### src/rtl/ascon_fifo_packer_if.sv
// Purpose : host-side handshake, control and FIFO write bus of the Ascon FIFO packer.
// Latency : n/a (signal bundle only).
// Backpressure: word_ready_o stalls the word source; fifo_full_i stalls the FIFO push.
// Ports   : start/abort/size control, busy/done/rem status, 32-bit word stream
//           (word_i/word_valid_i/word_ready_o), 64-bit FIFO write side
//           (fifo_flush_o/fifo_push_o/fifo_data_o/fifo_full_i).
//           The slave modport is the packer's view, the master modport the host's view.
interface ascon_fifo_packer_if #(
    parameter int DATA_AW = 7
);
    logic               start_i;
    logic               abort_i;
    logic [DATA_AW-1:0] size_i;
    logic               busy_o;
    logic               done_o;
    logic [31:0]        word_i;
    logic               word_valid_i;
    logic               word_ready_o;
    logic               fifo_flush_o;
    logic               fifo_push_o;
    logic [63:0]        fifo_data_o;
    logic               fifo_full_i;
    logic [DATA_AW-1:0] rem_o;

    modport slave (
        input  start_i, abort_i, size_i, word_i, word_valid_i, fifo_full_i,
        output busy_o, done_o, word_ready_o, fifo_flush_o, fifo_push_o, fifo_data_o, rem_o
    );

    modport master (
        output start_i, abort_i, size_i, word_i, word_valid_i, fifo_full_i,
        input  busy_o, done_o, word_ready_o, fifo_flush_o, fifo_push_o, fifo_data_o, rem_o
    );
endinterface

### src/rtl/ascon_fifo_packer.sv
// Purpose : packs a big-endian 32-bit word stream into zero-filled 64-bit entries for an Ascon AD/PT FIFO.
// Latency : start -> flush 1 cycle, then 3 cycles per entry (HI word, LO word, push); done 1 cycle after last push.
// Backpressure: words accepted only in HI/LO; a full FIFO holds the block in PUSH with data stable.
// Ports   : clk, rst (async, active-high) plus the slave side of ascon_fifo_packer_if.
module ascon_fifo_packer #(
    parameter int DATA_AW = 7
) (
    input  logic                clk,
    input  logic                rst,
    ascon_fifo_packer_if.slave  bus
);

    typedef enum logic [2:0] {
        S_IDLE,
        S_FLUSH,
        S_HI,
        S_LO,
        S_PUSH,
        S_DONE
    } state_t;

    state_t             state;
    logic [DATA_AW-1:0] rem;
    logic [63:0]        data;
    logic               flush;

    logic               in_word;
    logic [DATA_AW-1:0] take;
    logic [DATA_AW-1:0] rem_next;
    logic [31:0]        mask;
    logic [31:0]        masked;

    assign in_word  = (state == S_HI) || (state == S_LO);

    // Consume at most four bytes; the last word of a short message takes only what is left.
    assign take     = (rem < DATA_AW'(4)) ? rem : DATA_AW'(4);
    assign rem_next = rem - take;

    // Keep the upper rem bytes of a partial last word, zero the rest.
    always_comb begin
        mask = 32'hFFFF_FFFF;
        if (rem < DATA_AW'(4)) begin
            case (rem[1:0])
                2'd1:    mask = 32'hFF00_0000;
                2'd2:    mask = 32'hFFFF_0000;
                2'd3:    mask = 32'hFFFF_FF00;
                default: mask = 32'h0000_0000;
            endcase
        end
    end
    assign masked = bus.word_i & mask;

    always_ff @(posedge clk or posedge rst) begin
        if (rst) begin
            state <= S_IDLE;
            rem   <= '0;
            data  <= '0;
            flush <= 1'b0;
        end else begin
            flush <= 1'b0;
            if ((state != S_IDLE) && bus.abort_i) begin
                // Abort discards the partial transfer and empties the FIFO.
                state <= S_IDLE;
                rem   <= '0;
                flush <= 1'b1;
            end else begin
                case (state)
                    S_IDLE: begin
                        if (bus.start_i) begin
                            rem   <= bus.size_i;
                            flush <= 1'b1;
                            state <= S_FLUSH;
                        end
                    end
                    S_FLUSH: begin
                        state <= (rem == '0) ? S_DONE : S_HI;
                    end
                    S_HI: begin
                        if (bus.word_valid_i) begin
                            data  <= {masked, 32'h0000_0000};
                            rem   <= rem_next;
                            // An odd word count ends here: push without waiting for a low half.
                            state <= (rem_next == '0) ? S_PUSH : S_LO;
                        end
                    end
                    S_LO: begin
                        if (bus.word_valid_i) begin
                            data[31:0] <= masked;
                            rem        <= rem_next;
                            state      <= S_PUSH;
                        end
                    end
                    S_PUSH: begin
                        if (!bus.fifo_full_i) begin
                            state <= (rem == '0) ? S_DONE : S_HI;
                        end
                    end
                    S_DONE: begin
                        state <= S_IDLE;
                    end
                    default: begin
                        state <= S_IDLE;
                    end
                endcase
            end
        end
    end

    assign bus.busy_o       = (state != S_IDLE);
    assign bus.done_o       = (state == S_DONE);
    assign bus.word_ready_o = in_word;
    assign bus.fifo_flush_o = flush;
    // Push fires in the same cycle the FIFO reports space.
    assign bus.fifo_push_o  = (state == S_PUSH) && !bus.fifo_full_i;
    assign bus.fifo_data_o  = data;
    assign bus.rem_o        = rem;

endmodule

### src/flat_wrapper.sv
// flat-port wrapper written by rule: the top's interface ports become plain ports
module ascon_fifo_packer_flat 
#(
    parameter int DATA_AW = 7
)
  (clk, rst, bus_start_i, bus_abort_i, bus_size_i, bus_word_i, bus_word_valid_i, bus_fifo_full_i, bus_busy_o, bus_done_o, bus_word_ready_o, bus_fifo_flush_o, bus_fifo_push_o, bus_fifo_data_o, bus_rem_o);
  ascon_fifo_packer_if #(.DATA_AW(DATA_AW)) bus_i ();
  input  logic clk;
  input  logic rst;
  input wire logic [$bits(bus_i.start_i)-1:0] bus_start_i;
  input wire logic [$bits(bus_i.abort_i)-1:0] bus_abort_i;
  input wire logic [$bits(bus_i.size_i)-1:0] bus_size_i;
  input wire logic [$bits(bus_i.word_i)-1:0] bus_word_i;
  input wire logic [$bits(bus_i.word_valid_i)-1:0] bus_word_valid_i;
  input wire logic [$bits(bus_i.fifo_full_i)-1:0] bus_fifo_full_i;
  output wire logic [$bits(bus_i.busy_o)-1:0] bus_busy_o;
  output wire logic [$bits(bus_i.done_o)-1:0] bus_done_o;
  output wire logic [$bits(bus_i.word_ready_o)-1:0] bus_word_ready_o;
  output wire logic [$bits(bus_i.fifo_flush_o)-1:0] bus_fifo_flush_o;
  output wire logic [$bits(bus_i.fifo_push_o)-1:0] bus_fifo_push_o;
  output wire logic [$bits(bus_i.fifo_data_o)-1:0] bus_fifo_data_o;
  output wire logic [$bits(bus_i.rem_o)-1:0] bus_rem_o;
  assign bus_i.start_i = bus_start_i;
  assign bus_i.abort_i = bus_abort_i;
  assign bus_i.size_i = bus_size_i;
  assign bus_i.word_i = bus_word_i;
  assign bus_i.word_valid_i = bus_word_valid_i;
  assign bus_i.fifo_full_i = bus_fifo_full_i;
  assign bus_busy_o = bus_i.busy_o;
  assign bus_done_o = bus_i.done_o;
  assign bus_word_ready_o = bus_i.word_ready_o;
  assign bus_fifo_flush_o = bus_i.fifo_flush_o;
  assign bus_fifo_push_o = bus_i.fifo_push_o;
  assign bus_fifo_data_o = bus_i.fifo_data_o;
  assign bus_rem_o = bus_i.rem_o;
  ascon_fifo_packer #(.DATA_AW(DATA_AW)) u_core (.clk(clk), .rst(rst), .bus(bus_i));
endmodule
### config.mk
export PLATFORM = ihp-sg13g2
export DESIGN_NAME = ascon_fifo_packer_flat
export DESIGN_NICKNAME = d
export VERILOG_FILES = /design/src/rtl/ascon_fifo_packer_if.sv /design/src/rtl/ascon_fifo_packer.sv /design/src/flat_wrapper.sv
export SDC_FILE = /design/constraint.sdc
export NUM_CORES = 1
export LEC_CHECK = 0
export BUFFER_PORTS_ARGS = -buffer_cell sg13g2_buf_2
export CORE_MARGIN = 25
export CORE_UTILIZATION = 52
export CTS_CLUSTER_SIZE = 5
export DETAILED_ROUTE_END_ITERATION = 10
export PLACE_DENSITY_LB_ADDON = 0.05
export SKIP_LAST_GASP = 1
export SLEW_MARGIN = 20
export SYNTH_ARGS = -nofsm -noshare
export SYNTH_HDL_FRONTEND = slang
export SYNTH_SLANG_ARGS = --single-unit
### constraint.sdc
create_clock -name clk -period 2.2 [get_ports clk]
set_clock_uncertainty 0.1 [all_clocks]
set_input_delay 0.11 -clock clk [delete_from_list [all_inputs] [get_ports clk]]
set_output_delay 0.11 -clock clk [all_outputs]
set_load 0.01 [all_outputs]
==> impl_metrics.sql, run 1 <==
INSERT INTO impl_metrics (metric_group, metric, value, unit) VALUES
('worst_setup_path', 'ff2ff_setup_slack', '0.71', 'ns'),
('clocking', 'postCtsSetupRepairBufs', '0', ''),
('worst_setup_path', 'worst_setup_path_end_kind', 'flop', ''),
('routing', 'highest_signal_layer', 'Metal4', ''),
('layout', 'final_common_cell', 'sg13g2_buf_2', ''),
('yosys', 'synth_top_cells_by_area', 'sg13g2_dfrbpq_1 58%, sg13g2_o21ai_1 6.9%, sg13g2_a21o_1 6.6%', ''),
('global_routing', 'grt_pass1_vias', '3418', ''),
('sta', 'setup_repair_after_global_routing_missed_its_margin', 'false', ''),
('hold_path', 'min-delay-path-class', 'flop to flop', ''),
('clocking', 'cts.sink_count', '75', ''),
('placed_design', 'placedCellCount', '493', ''),
('yosys', 'netlist.top_cell.by_area', 'sg13g2_dfrbpq_1', ''),
('floorplanning', 'num_io_pins', '121', ''),
('sta', 'timing.final.max_slew_violations', '0', ''),
('worst_setup_path', 'timing.critical_path.required', '2.30', 'ns'),
('routing', 'wirelength_metal2', '8.22', 'mm'),
('layout', 'antenna_diodes', '0', ''),
('global_routing', 'grt_max_degree', '17', ''),
('clocking', 'htreeDepth', '4', ''),
('yosys', 'synth_cell_types', '33', ''),
('power', 'pwr_density_cell', '581', 'nW/um^2'),
('worst_setup_path', 'critPathMaxFanout', '8', ''),
('layout', 'fin_nets', '602', ''),
('sta', 'timing.max_slew.rel_slack', '0.804', ''),
('routing', 'wl_per_cell', '27.1', 'microns'),
('floorplanning', 'die_ar', '25700', 'sq um'),
('placed_design', 'dp.final_hpwl', '11.4', 'mm'),
('yosys', 'synthesis.instances', '362', ''),
('floorplanning', 'num_rows', '28', ''),
('outcome', 'violations', 'fanout limit', ''),
('worst_setup_path', 'crit-reg2reg-launch', 'u_core.state[2]$_DFFE_PP0P_', ''),
('sta', 'period_needed', '1.49', 'ns'),
('yosys', 'post_synth.cell_area_avg', '17.5', 'sq um'),
('routing', 'wl', '15.2', 'mm'),
('yosys', 'synth_area', '6320', 'sq um'),
('floorplanning', 'die_w', '160', 'microns'),
('layout', 'utilization_after_layout', '0.739', ''),
('placed_design', 'gp_routability_congestion', '0.559', ''),
('outcome', 'status', 'complete, but fails checks', ''),
('global_routing', 'antenna_found_initial', '0', ''),
('routing', 'drt_first_pass_iters', '4', ''),
('sta', 'drv_fanout', '1', ''),
('layout', 'synthToLayoutAreaGrowth', '35.3', '%'),
('routing', 'route.metal3.wl', '6.60', 'mm'),
('yosys', 'ys_seq_elements', '75', ''),
('routing', 'dr_total_vias', '3187', ''),
('sta', 'finalSetupTns', '0', 'ns'),
('worst_setup_path', 'crit_path_start_kind', 'flop', ''),
('hold_path', 'timing.hold.worst_path_depth', '2', ''),
('hold_path', 'holdPathEnd', 'u_core.bus.fifo_data_o[7]$_DFFE_PP0P_', ''),
('hold_path', 'timing.hold.worst.start', 'u_core.bus.fifo_data_o[7]$_DFFE_PP0P_', ''),
('worst_setup_path', 'worst_setup_path_category', 'flop to flop', ''),
('clocking', 'root_buffer', 'sg13g2_buf_4', ''),
('routing', 'route.metal4.wl', '364', 'microns'),
('layout', 'mostFrequentLayoutCells', '123 x sg13g2_buf_2, 75 x sg13g2_dfrbpq_1, 52 x sg13g2_inv_1', ''),
('floorplanning', 'initial_core_util', '0.546', ''),
('yosys', 'synth_warnings', '1', ''),
('routing', 'drt-initial-drc-count', '206', ''),
('routing', 'drc_errors', '0', ''),
('floorplanning', 'well_tap_count', '0', ''),
('global_routing', 'congestion_overflow_gr', '0', ''),
('worst_setup_path', 'length_in_cells_of_the_worst_reg_to_reg_path', '7', ''),
('placed_design', 'port_buf_inserts', '120', ''),
('sta', 'worst_slew_pin_slew', '0.491', 'ns'),
('yosys', 'synth.net_count', '407', ''),
('worst_setup_path', 'timing.critical_path.arrival', '1.59', 'ns'),
('sta', 'hold_viol_final', '0', ''),
('layout', 'nFillCells', '521', ''),
('layout', 'share_of_layout_cells_above_drive_strength_1', '0.270', ''),
('sta', 'report.final.setup_viol', '0', ''),
('yosys', 'post_synth_top_flop', 'sg13g2_dfrbpq_1', '');
[cell families after synthesis]
family                 after synthesis  share of synthesized area
AO/OA/AOI/OAI                       96                      0.164
buffers and inverters               65                     0.0760
flip-flops                          75                      0.581
AND/OR/NAND/NOR                    126                      0.179
[power by group]
part | internal, W | total (W) | switching [W]
Clock | 0.000554 | 0.000917 | 0.000363
Combinational | 0.000644 | 0.00135 | 0.000704
Sequential | 0.00252 | 0.00271 | 0.000185
Total | 0.00372 | 0.00497 | 0.00125
[how the worst max path moves through the flow]
stage	from	end	slack [ns]	cells after the start
after floorplan	rst	u_core.bus.fifo_data_o[0]$_DFFE_PP0P_	0.48	1
after global placement	bus_word_valid_i	u_core.bus.fifo_data_o[51]$_DFFE_PP0P_	0.77	7
after detailed placement	u_core.state[2]$_DFFE_PP0P_	u_core.bus.fifo_data_o[22]$_DFFE_PP0P_	0.77	7
after CTS	u_core.state[2]$_DFFE_PP0P_	u_core.bus.rem_o[5]$_DFFE_PP0P_	0.73	7
after global routing	bus_word_valid_i	u_core.bus.fifo_data_o[37]$_DFFE_PP0P_	0.57	8
final	u_core.state[2]$_DFFE_PP0P_	u_core.bus.rem_o[5]$_DFFE_PP0P_	0.71	7
[synthesized netlist by cell type (4+ instances only)]
| cell type | count |
|---|---|
| sg13g2_o21ai_1 | 48 |
| sg13g2_nor2_1 | 7 |
| sg13g2_inv_1 | 47 |
| sg13g2_and2_1 | 27 |
| sg13g2_buf_1 | 4 |
| sg13g2_nor3_1 | 22 |
| sg13g2_a221oi_1 | 5 |
| sg13g2_a21oi_1 | 5 |
| sg13g2_buf_4 | 10 |
| sg13g2_nand2_1 | 40 |
| sg13g2_a21o_1 | 33 |
| sg13g2_dfrbpq_1 | 75 |
| sg13g2_nand3_1 | 5 |
[per-layer routing]
layer   global-route usage  vias to the layer above
Metal1                   -                     1661
Metal2               0.211                     1470
Metal3               0.122                       56
Metal4                   0                        0
Metal5                   0                        -
[state kept, by name, summed over array words and instances (netlist names)]
name / count
u_core.bus.rem_o: 7
u_core.bus.fifo_flush_o: 1
u_core.bus.fifo_data_o: 64
u_core.state: 3
[what timing repair did]
item,4_1_cts,5_1_grt
hold buffers,45,0
resized for setup,0,0
endpoints found under the hold margin,76,0
[cell type report]
class / count / area, sq um / area share
Timing Repair Buffer: 194 / 2040 / 0.238
Multi-Input combinational cell: 222 / 2170 / 0.253
Clock buffer: 17 / 392 / 0.0458
Inverter: 47 / 256 / 0.0299
Sequential cell: 75 / 3670 / 0.429
Clock inverter: 5 / 27.2 / 0.00318
[metrics by stage]
stage          hold slack (ns)  total power [W]  setup slack, ns  cell area, sq um
6_report                 0.182          0.00497            0.707              8560
2_1_floorplan            0.106          0.00347            0.478              6320
3_5_place_dp             0.176          0.00403            0.771              7400
5_1_grt                  0.195          0.00523            0.574              8560
3_3_place_gp             0.171          0.00400            0.769              7400
4_1_cts                  0.186          0.00500            0.734              8560
[worst max-delay path, cell delays in order, from the launching register on]
cell,delay (ns)
sg13g2_dfrbpq_1,0.18
sg13g2_buf_1,0.14
sg13g2_nor3_2,0.13
sg13g2_buf_1,0.18
sg13g2_nand3_1,0.12
sg13g2_dlygate4sd3_1,0.40
sg13g2_and2_1,0.07
sg13g2_o21ai_1,0.04
Power figures use the tool's default switching activity.
==> run 2: changes to the inputs <==
--- a/config.mk
+++ b/config.mk
@@ -5,9 +5,10 @@
 export SDC_FILE = /design/constraint.sdc
 export NUM_CORES = 1
 export LEC_CHECK = 0
+export ABC_AREA = 1
 export BUFFER_PORTS_ARGS = -buffer_cell sg13g2_buf_2
 export CORE_MARGIN = 25
-export CORE_UTILIZATION = 52
+export CORE_UTILIZATION = 47
 export CTS_CLUSTER_SIZE = 5
 export DETAILED_ROUTE_END_ITERATION = 10
 export PLACE_DENSITY_LB_ADDON = 0.05
==> constraint.sdc (replaced) <==
create_clock -name clk -period 1.3 [get_ports clk]
set_clock_uncertainty 0.1 [all_clocks]
set_input_delay 0.065 -clock clk [delete_from_list [all_inputs] [get_ports clk]]
set_output_delay 0.065 -clock clk [all_outputs]
set_load 0.01 [all_outputs]
==> impl_metrics.sql, run 2 <==
INSERT INTO impl_metrics (metric_group, metric, value, unit) VALUES
('clocking', 'htreeDepth', '4', ''),
('floorplanning', 'dieHeight', '166', 'microns'),
('global_routing', 'antenna_found_initial', '0', ''),
('yosys', 'ys_seq_elements', '75', ''),
('clocking', 'clkLatencyLatePin', '0.33', 'ns'),
('routing', 'wl', '15.3', 'mm'),
('layout', 'antenna_diodes', '0', ''),
('worst_setup_path', 'timing.critical_path.arrival', '1.39', 'ns'),
('outcome', 'violations', 'fanout limit', ''),
('layout', 'final_design_area_no_fill', '9130', 'sq um'),
('sta', 'setup_repair_after_global_routing_missed_its_margin', 'true', ''),
('sta', 'timing.fmax', '0.787', 'GHz'),
('worst_setup_path', 'worst_setup_path_end_kind', 'flop', ''),
('placed_design', 'gp_routability_congestion', '0.531', ''),
('clocking', 'cts.sink_count', '75', ''),
('sta', 'worst_slew_pin_slew', '0.223', 'ns'),
('clocking', 'clockBufferDepth', '2', ''),
('layout', 'synthToLayoutAreaGrowth', '44.0', '%'),
('flow_run', 'maxCapViolations', '0', ''),
('sta', 'finalSetupTns', '0', 'ns'),
('sta', 'hold_viol_final', '0', ''),
('global_routing', 'grt_pass1_wl', '23.5', 'mm'),
('sta', 'min_period_over_period', '0.978', ''),
('routing', 'drt_first_pass_iters', '4', ''),
('layout', 'share_of_layout_cells_above_drive_strength_1', '0.296', ''),
('outcome', 'status', 'complete, but fails checks', ''),
('sta', 'fin_hold_ws', '0.189', 'ns'),
('routing', 'wl_per_cell', '23.8', 'microns'),
('worst_setup_path', 'timing.critical_path.required', '1.42', 'ns'),
('layout', 'utilization_after_layout', '0.696', ''),
('floorplanning', 'die_w', '166', 'microns'),
('layout', 'fin_nets', '684', ''),
('routing', 'postRouteAntennaNets', '0', ''),
('yosys', 'synthesis.instances', '402', ''),
('global_routing', 'grt_max_degree', '17', ''),
('layout', 'nFillCells', '636', ''),
('floorplanning', 'num_io_pins', '121', ''),
('yosys', 'synth.net_count', '447', ''),
('layout', 'largest_reg_flops', '64', ''),
('sta', 'report.final.setup_viol', '0', ''),
('clocking', 'cts_buffers', '17', ''),
('layout', 'mostFrequentLayoutCells', '134 x sg13g2_buf_2, 74 x sg13g2_dfrbpq_1, 68 x sg13g2_nand2_1', ''),
('sta', 'timing.max_slew.rel_slack', '0.911', ''),
('yosys', 'post_synth.cell_area_avg', '15.8', 'sq um'),
('hold_path', 'min-delay-path-class', 'flop to flop', ''),
('floorplanning', 'well_tap_count', '0', ''),
('routing', 'drt-initial-drc-count', '141', ''),
('yosys', 'synth_area', '6340', 'sq um'),
('placed_design', 'port_buf_inserts', '120', ''),
('placed_design', 'dp.final_hpwl', '11.5', 'mm'),
('global_routing', 'congestion_overflow_gr', '0', ''),
('yosys', 'synth.top_cell.area_share', '0.580', ''),
('yosys', 'synthMostInstantiatedCell', 'sg13g2_dfrbpq_1', ''),
('power', 'static-leakage-power', '322', 'nW'),
('yosys', 'synth_top_cells_by_area', 'sg13g2_dfrbpq_1 58%, sg13g2_nand2_1 7.9%, sg13g2_o21ai_1 5.9%', ''),
('clocking', 'cts_tree', 'done', ''),
('worst_setup_path', 'critPathMaxFanout', '5', ''),
('floorplanning', 'num_rows', '30', ''),
('routing', 'vias_per_cell', '5.18', ''),
('sta', 'drv_fanout', '1', ''),
('worst_setup_path', 'worst_setup_path_category', 'flop to flop', ''),
('layout', 'final_common_cell', 'sg13g2_buf_2', ''),
('yosys', 'synth_seq_area_share', '0.580', ''),
('sta', 'period_needed', '1.27', 'ns'),
('power', 'pwr_density_cell', '1040', 'nW/um^2'),
('floorplanning', 'total_core_area', '13100', 'sq um'),
('yosys', 'netlist.top_cell.by_area', 'sg13g2_dfrbpq_1', ''),
('sta', 'timing.final.max_slew_violations', '0', ''),
('global_routing', 'grt_util_all_layers', '0.0747', ''),
('floorplanning', 'initial_core_util', '0.483', ''),
('yosys', 'synth_cell_types', '23', ''),
('floorplanning', 'die_ar', '27600', 'sq um'),
('clocking', 'path_clk_slew', '0.03', 'ns'),
('placed_design', 'detailed_place.area', '7680', 'sq um'),
('yosys', 'netlist_top_cells_count', '75 x sg13g2_dfrbpq_1, 69 x sg13g2_nand2_1, 63 x sg13g2_inv_1, 41 x sg13g2_o21ai_1, 36 x sg13g2_nor2b_1', ''),
('clocking', 'root_buffer', 'sg13g2_buf_4', ''),
('yosys', 'post_synth_top_flop', 'sg13g2_dfrbpq_1', ''),
('power', 'max-vdd-ir-drop', '13.1', 'mV'),
('routing', 'drc_errors', '0', ''),
('routing', 'dr_total_vias', '3325', ''),
('worst_setup_path', 'crit_path_start_kind', 'flop', ''),
('global_routing', 'grt_pass1_vias', '3528', ''),
('yosys', 'synth_warnings', '1', '');
run 2: layout make-up:
| cell class | count | area (sq um) | share of cell area |
|---|---|---|---|
| Sequential cell | 75 | 3680 | 0.403 |
| Timing Repair Buffer | 233 | 2510 | 0.275 |
| Multi-Input combinational cell | 247 | 2170 | 0.237 |
| Clock buffer | 17 | 392 | 0.0429 |
| Inverter | 65 | 363 | 0.0397 |
| Clock inverter | 5 | 27.2 | 0.00298 |
run 2: path summary, 6_finish.rpt:
| check | startpoint | endpoint | slack (ns) | cells after the start |
|---|---|---|---|---|
| min in group asynchronous | rst | u_core.bus.fifo_data_o[26]$_DFFE_PP0P_ | 0.23 | 3 |
| min reg2reg | u_core.bus.fifo_data_o[49]$_DFFE_PP0P_ | u_core.bus.fifo_data_o[49]$_DFFE_PP0P_ | 0.19 | 2 |
| min | u_core.bus.fifo_data_o[49]$_DFFE_PP0P_ | u_core.bus.fifo_data_o[49]$_DFFE_PP0P_ | 0.19 | 2 |
| max reg2reg | u_core.state[0]$_DFFE_PP0P_ | u_core.state[2]$_DFFE_PP0P_ | 0.03 | 5 |
| max in group asynchronous | rst | u_core.bus.fifo_data_o[33]$_DFFE_PP0P_ | 0.41 | 5 |
| max | u_core.state[0]$_DFFE_PP0P_ | u_core.state[2]$_DFFE_PP0P_ | 0.03 | 5 |
run 2: repair_timing:
action,in CTS,in global routing
hold buffers,46,0
setup buffers,0,12
gates resized for setup,4,42
endpoints found under the setup margin,10,63
pin swaps,1,7
hold endpoints to repair,77,0
run 2: where the power goes:
group	total [W]	internal, W	switching [W]
sequential	0.00483	0.00450	0.000330
combinational	0.00314	0.00143	0.00171
clock	0.00157	0.000938	0.000629
run 2: logic make-up (layout without fill, tap and decap cells):
group,count (synthesis),in the layout,synth area share
AO/OA/AOI/OAI,83,83,0.124
buffers and inverters,80,320,0.0870
flip-flops,75,75,0.580
AND/OR/NAND/NOR,164,164,0.209
run 2: worst max-delay path, cell delays in order, from the launching register on:
cell and delay (ns):
sg13g2_dfrbpq_1 0.18, sg13g2_buf_1 0.11, sg13g2_nor3_1 0.19, sg13g2_nand3_1 0.12
sg13g2_dlygate4sd3_1 0.41, sg13g2_nand2_1 0.04
run 2: through the flow:
stage	total power, W	instances	setup slack [ns]
2_1_floorplan	0.00637	402	0.0994
3_3_place_gp	0.00771	562	0.0126
3_5_place_dp	0.00775	562	-0.0255
4_1_cts	0.00944	630	-0.00603
5_1_grt	0.0102	642	-0.0236
6_report	0.00953	642	0.0287
run 2: metal layers:
metal | vias up | wire length, microns | GRT usage
Metal1 | 1797 | - | -
Metal2 | 1503 | 8400 | 0.190
Metal3 | 25 | 6670 | 0.116
Metal4 | 0 | 209 | 0.00176
Metal5 | - | 0 | 0
==> run 3: changes to the inputs <==
--- a/config.mk
+++ b/config.mk
@@ -5,7 +5,6 @@
 export SDC_FILE = /design/constraint.sdc
 export NUM_CORES = 1
 export LEC_CHECK = 0
-export ABC_AREA = 1
 export BUFFER_PORTS_ARGS = -buffer_cell sg13g2_buf_2
 export CORE_MARGIN = 25
 export CORE_UTILIZATION = 47
==> impl_metrics.sql, run 3 (synthesized netlist as in run 1, its figures left out) <==
INSERT INTO impl_metrics (metric_group, metric, value, unit) VALUES
('clocking', 'htreeDepth', '4', ''),
('sta', 'period_needed', '1.23', 'ns'),
('worst_setup_path', 'crit_path_start_kind', 'flop', ''),
('sta', 'timing.final.max_slew_violations', '0', ''),
('layout', 'share_of_layout_cells_above_drive_strength_1', '0.291', ''),
('routing', 'postRouteAntennaNets', '0', ''),
('clocking', 'path_clk_slew', '0.04', 'ns'),
('flow_run', 'maxCapViolations', '0', ''),
('layout', 'final_common_cell', 'sg13g2_buf_2', ''),
('worst_setup_path', 'worst_setup_path_category', 'flop to primary output', ''),
('sta', 'report.final.setup_viol', '0', ''),
('power', 'seq_power_share', '0.541', ''),
('routing', 'wl_per_cell', '26.6', 'microns'),
('worst_setup_path', 'worst_setup_path_end_kind', 'primary output', ''),
('routing', 'dr_total_vias', '3201', ''),
('layout', 'synthToLayoutAreaGrowth', '38.0', '%'),
('layout', 'nFillCells', '645', ''),
('layout', 'multi_input_area', '2190', 'sq um'),
('layout', 'antenna_diodes', '0', ''),
('routing', 'route.metal3.wl', '7.02', 'mm'),
('sta', 'drv_fanout', '1', ''),
('layout', 'mostFrequentLayoutCells', '129 x sg13g2_buf_2, 73 x sg13g2_dfrbpq_1, 51 x sg13g2_inv_1', ''),
('layout', 'final_design_area_no_fill', '8730', 'sq um'),
('global_routing', 'congestion_overflow_gr', '0', ''),
('clocking', 'root_buffer', 'sg13g2_buf_4', ''),
('clocking', 'cts_tree', 'done', ''),
('power', 'pwr-share-comb', '0.276', ''),
('placed_design', 'dp.final_hpwl', '11.5', 'mm'),
('floorplanning', 'num_rows', '30', ''),
('placed_design', 'placement.setup.worst_slack', '0.0645', 'ns'),
('power', 'max-vdd-ir-drop', '11.9', 'mV'),
('floorplanning', 'well_tap_count', '0', ''),
('global_routing', 'grt_pass1_wl', '23.8', 'mm'),
('sta', 'min_period_over_period', '0.949', ''),
('global_routing', 'grt_max_degree', '17', ''),
('placed_design', 'gp_routability_congestion', '0.539', ''),
('worst_setup_path', 'timing.critical_path.required', '1.13', 'ns'),
('layout', 'fin_nets', '616', ''),
('outcome', 'status', 'complete, but fails checks', ''),
('routing', 'highest_signal_layer', 'Metal4', ''),
('worst_setup_path', 'ff2ff_setup_slack', '0.09', 'ns'),
('routing', 'wl', '15.3', 'mm'),
('worst_setup_path', 'timing.critical_path.arrival', '1.07', 'ns'),
('hold_path', 'timing.hold.worst_path_depth', '4', ''),
('clocking', 'clockBufferDepth', '2', ''),
('placed_design', 'detailed_place.area', '7510', 'sq um'),
('sta', 'setup_repair_after_global_routing_missed_its_margin', 'true', ''),
('floorplanning', 'num_io_pins', '121', ''),
('floorplanning', 'total_core_area', '13100', 'sq um'),
('power', 'internal-power', '0.00635', 'W'),
('sta', 'timing.max_slew.rel_slack', '0.853', ''),
('routing', 'drt_first_pass_iters', '4', ''),
('power', 'static-leakage-power', '336', 'nW'),
('routing', 'wirelength_metal2', '8.02', 'mm'),
('hold_path', 'min-delay-path-class', 'input port to flop', ''),
('power', 'pwr_density_cell', '972', 'nW/um^2'),
('outcome', 'violations', 'fanout limit', ''),
('worst_setup_path', 'critPathMaxFanout', '8', ''),
('floorplanning', 'die_w', '166', 'microns'),
('global_routing', 'grt_pass1_vias', '3435', ''),
('floorplanning', 'die_ar', '27600', 'sq um'),
('clocking', 'clkLatencyLatePin', '0.33', 'ns'),
('floorplanning', 'initial_core_util', '0.484', ''),
('routing', 'drt-initial-drc-count', '163', ''),
('worst_setup_path', 'length_in_cells_of_the_worst_reg_to_reg_path', '4', ''),
('power', 'p_switching', '0.00214', 'W'),
('sta', 'timing.final.ws_setup', '0.0669', 'ns'),
('sta', 'hold_viol_final', '0', ''),
('clocking', 'cts.sink_count', '75', ''),
('sta', 'timing.fmax', '0.811', 'GHz'),
('global_routing', 'grt_util_all_layers', '0.0760', ''),
('floorplanning', 'dieHeight', '166', 'microns'),
('routing', 'route.metal4.wl', '259', 'microns'),
('power', 'power_frac_clock', '0.183', ''),
('clocking', 'cts_buffers', '17', ''),
('power', 'power.share.switching', '0.252', ''),
('routing', 'vias_per_cell', '5.58', ''),
('placed_design', 'port_buf_inserts', '120', ''),
('layout', 'area.sequential', '3680', 'sq um'),
('routing', 'drc_errors', '0', ''),
('sta', 'worst_slew_pin_slew', '0.368', 'ns'),
('layout', 'largest_reg_flops', '64', ''),
('global_routing', 'antenna_found_initial', '0', '');
-- run 3: changes by cell type in the layout (fill, tap and decap cells not counted), sizes merged, moves of 5 or more --
cell,previous run,this run
o21ai,41,48
nand2,73,41
and2,1,27
buf,204,181
a221oi,0,5
nor2b,36,2
nand3,15,5
inv,70,52
nor2,34,10
a21o,9,33
nor3,3,23
a21oi,31,7
-- run 3: cell type report --
class / instances / share of cell area
repair buffers: 208 / 0.250
clock buffers: 17 / 0.0449
inverters: 47 / 0.0295
flip-flops and latches: 75 / 0.421
multi-input cells: 222 / 0.251
clock inverters: 5 / 0.00312
-- run 3: per-layer routing --
| layer | global-route usage | vias to the layer above |
|---|---|---|
| Metal1 | - | 1693 |
| Metal2 | 0.191 | 1460 |
| Metal3 | 0.121 | 48 |
| Metal4 | 0 | 0 |
| Metal5 | 0 | - |
-- run 3: power groups by stage --
stage / clock [W] / sequential [W] / combinational, W
5_1_grt: 0.00168 / 0.00467 / 0.00260
4_1_cts: 0.00158 / 0.00459 / 0.00235
3_5_place_dp: 0 / 0.00461 / 0.00225
3_3_place_gp: 0 / 0.00460 / 0.00221
2_1_floorplan: 0 / 0.00470 / 0.00116
6_report: 0.00155 / 0.00459 / 0.00234
-- run 3: timing repair --
action / in CTS / in global routing
endpoints found under the hold margin: 79 / 0
pin swaps: 1 / 2
gates resized for setup: 0 / 9
setup buffers: 1 / 3
hold buffers: 44 / 0
endpoints found under the setup margin: 1 / 61
-- run 3: final timing paths --
kind	startpoint	end
worst max-delay path	u_core.state[1]$_DFFE_PP0P_	bus_busy_o
worst min-delay path	bus_size_i[6]	u_core.bus.rem_o[6]$_DFFE_PP0P_
worst max register to register	u_core.bus.rem_o[4]$_DFFE_PP0P_	u_core.bus.fifo_data_o[59]$_DFFE_PP0P_
worst min register to register	u_core.bus.fifo_data_o[20]$_DFFE_PP0P_	u_core.bus.fifo_data_o[20]$_DFFE_PP0P_
max in group asynchronous	rst	u_core.bus.fifo_data_o[0]$_DFFE_PP0P_
min in group asynchronous	rst	u_core.bus.fifo_data_o[42]$_DFFE_PP0P_
-- run 3: stage by stage --
step | util | hold slack (ns) | TNS (ns) | std cells | total power [W]
final | 0.668 | 0.170 | 0 | 574 | 0.00848
after global routing | 0.668 | 0.174 | -0.0171 | 574 | 0.00895
after CTS | 0.663 | 0.159 | 0 | 571 | 0.00851
after detailed placement | 0.575 | 0.129 | 0 | 504 | 0.00686
after global placement | 0.575 | 0.127 | 0 | 504 | 0.00682
after floorplan | - | 0.0606 | 0 | 362 | 0.00586
-- run 3: worst max-delay path, stage by stage (launching register included) --
cell	delay, ns
sg13g2_dfrbpq_1	0.23
sg13g2_buf_2	0.12
sg13g2_nor3_2	0.12
sg13g2_buf_2	0.13
sg13g2_inv_1	0.05
sg13g2_buf_2	0.08
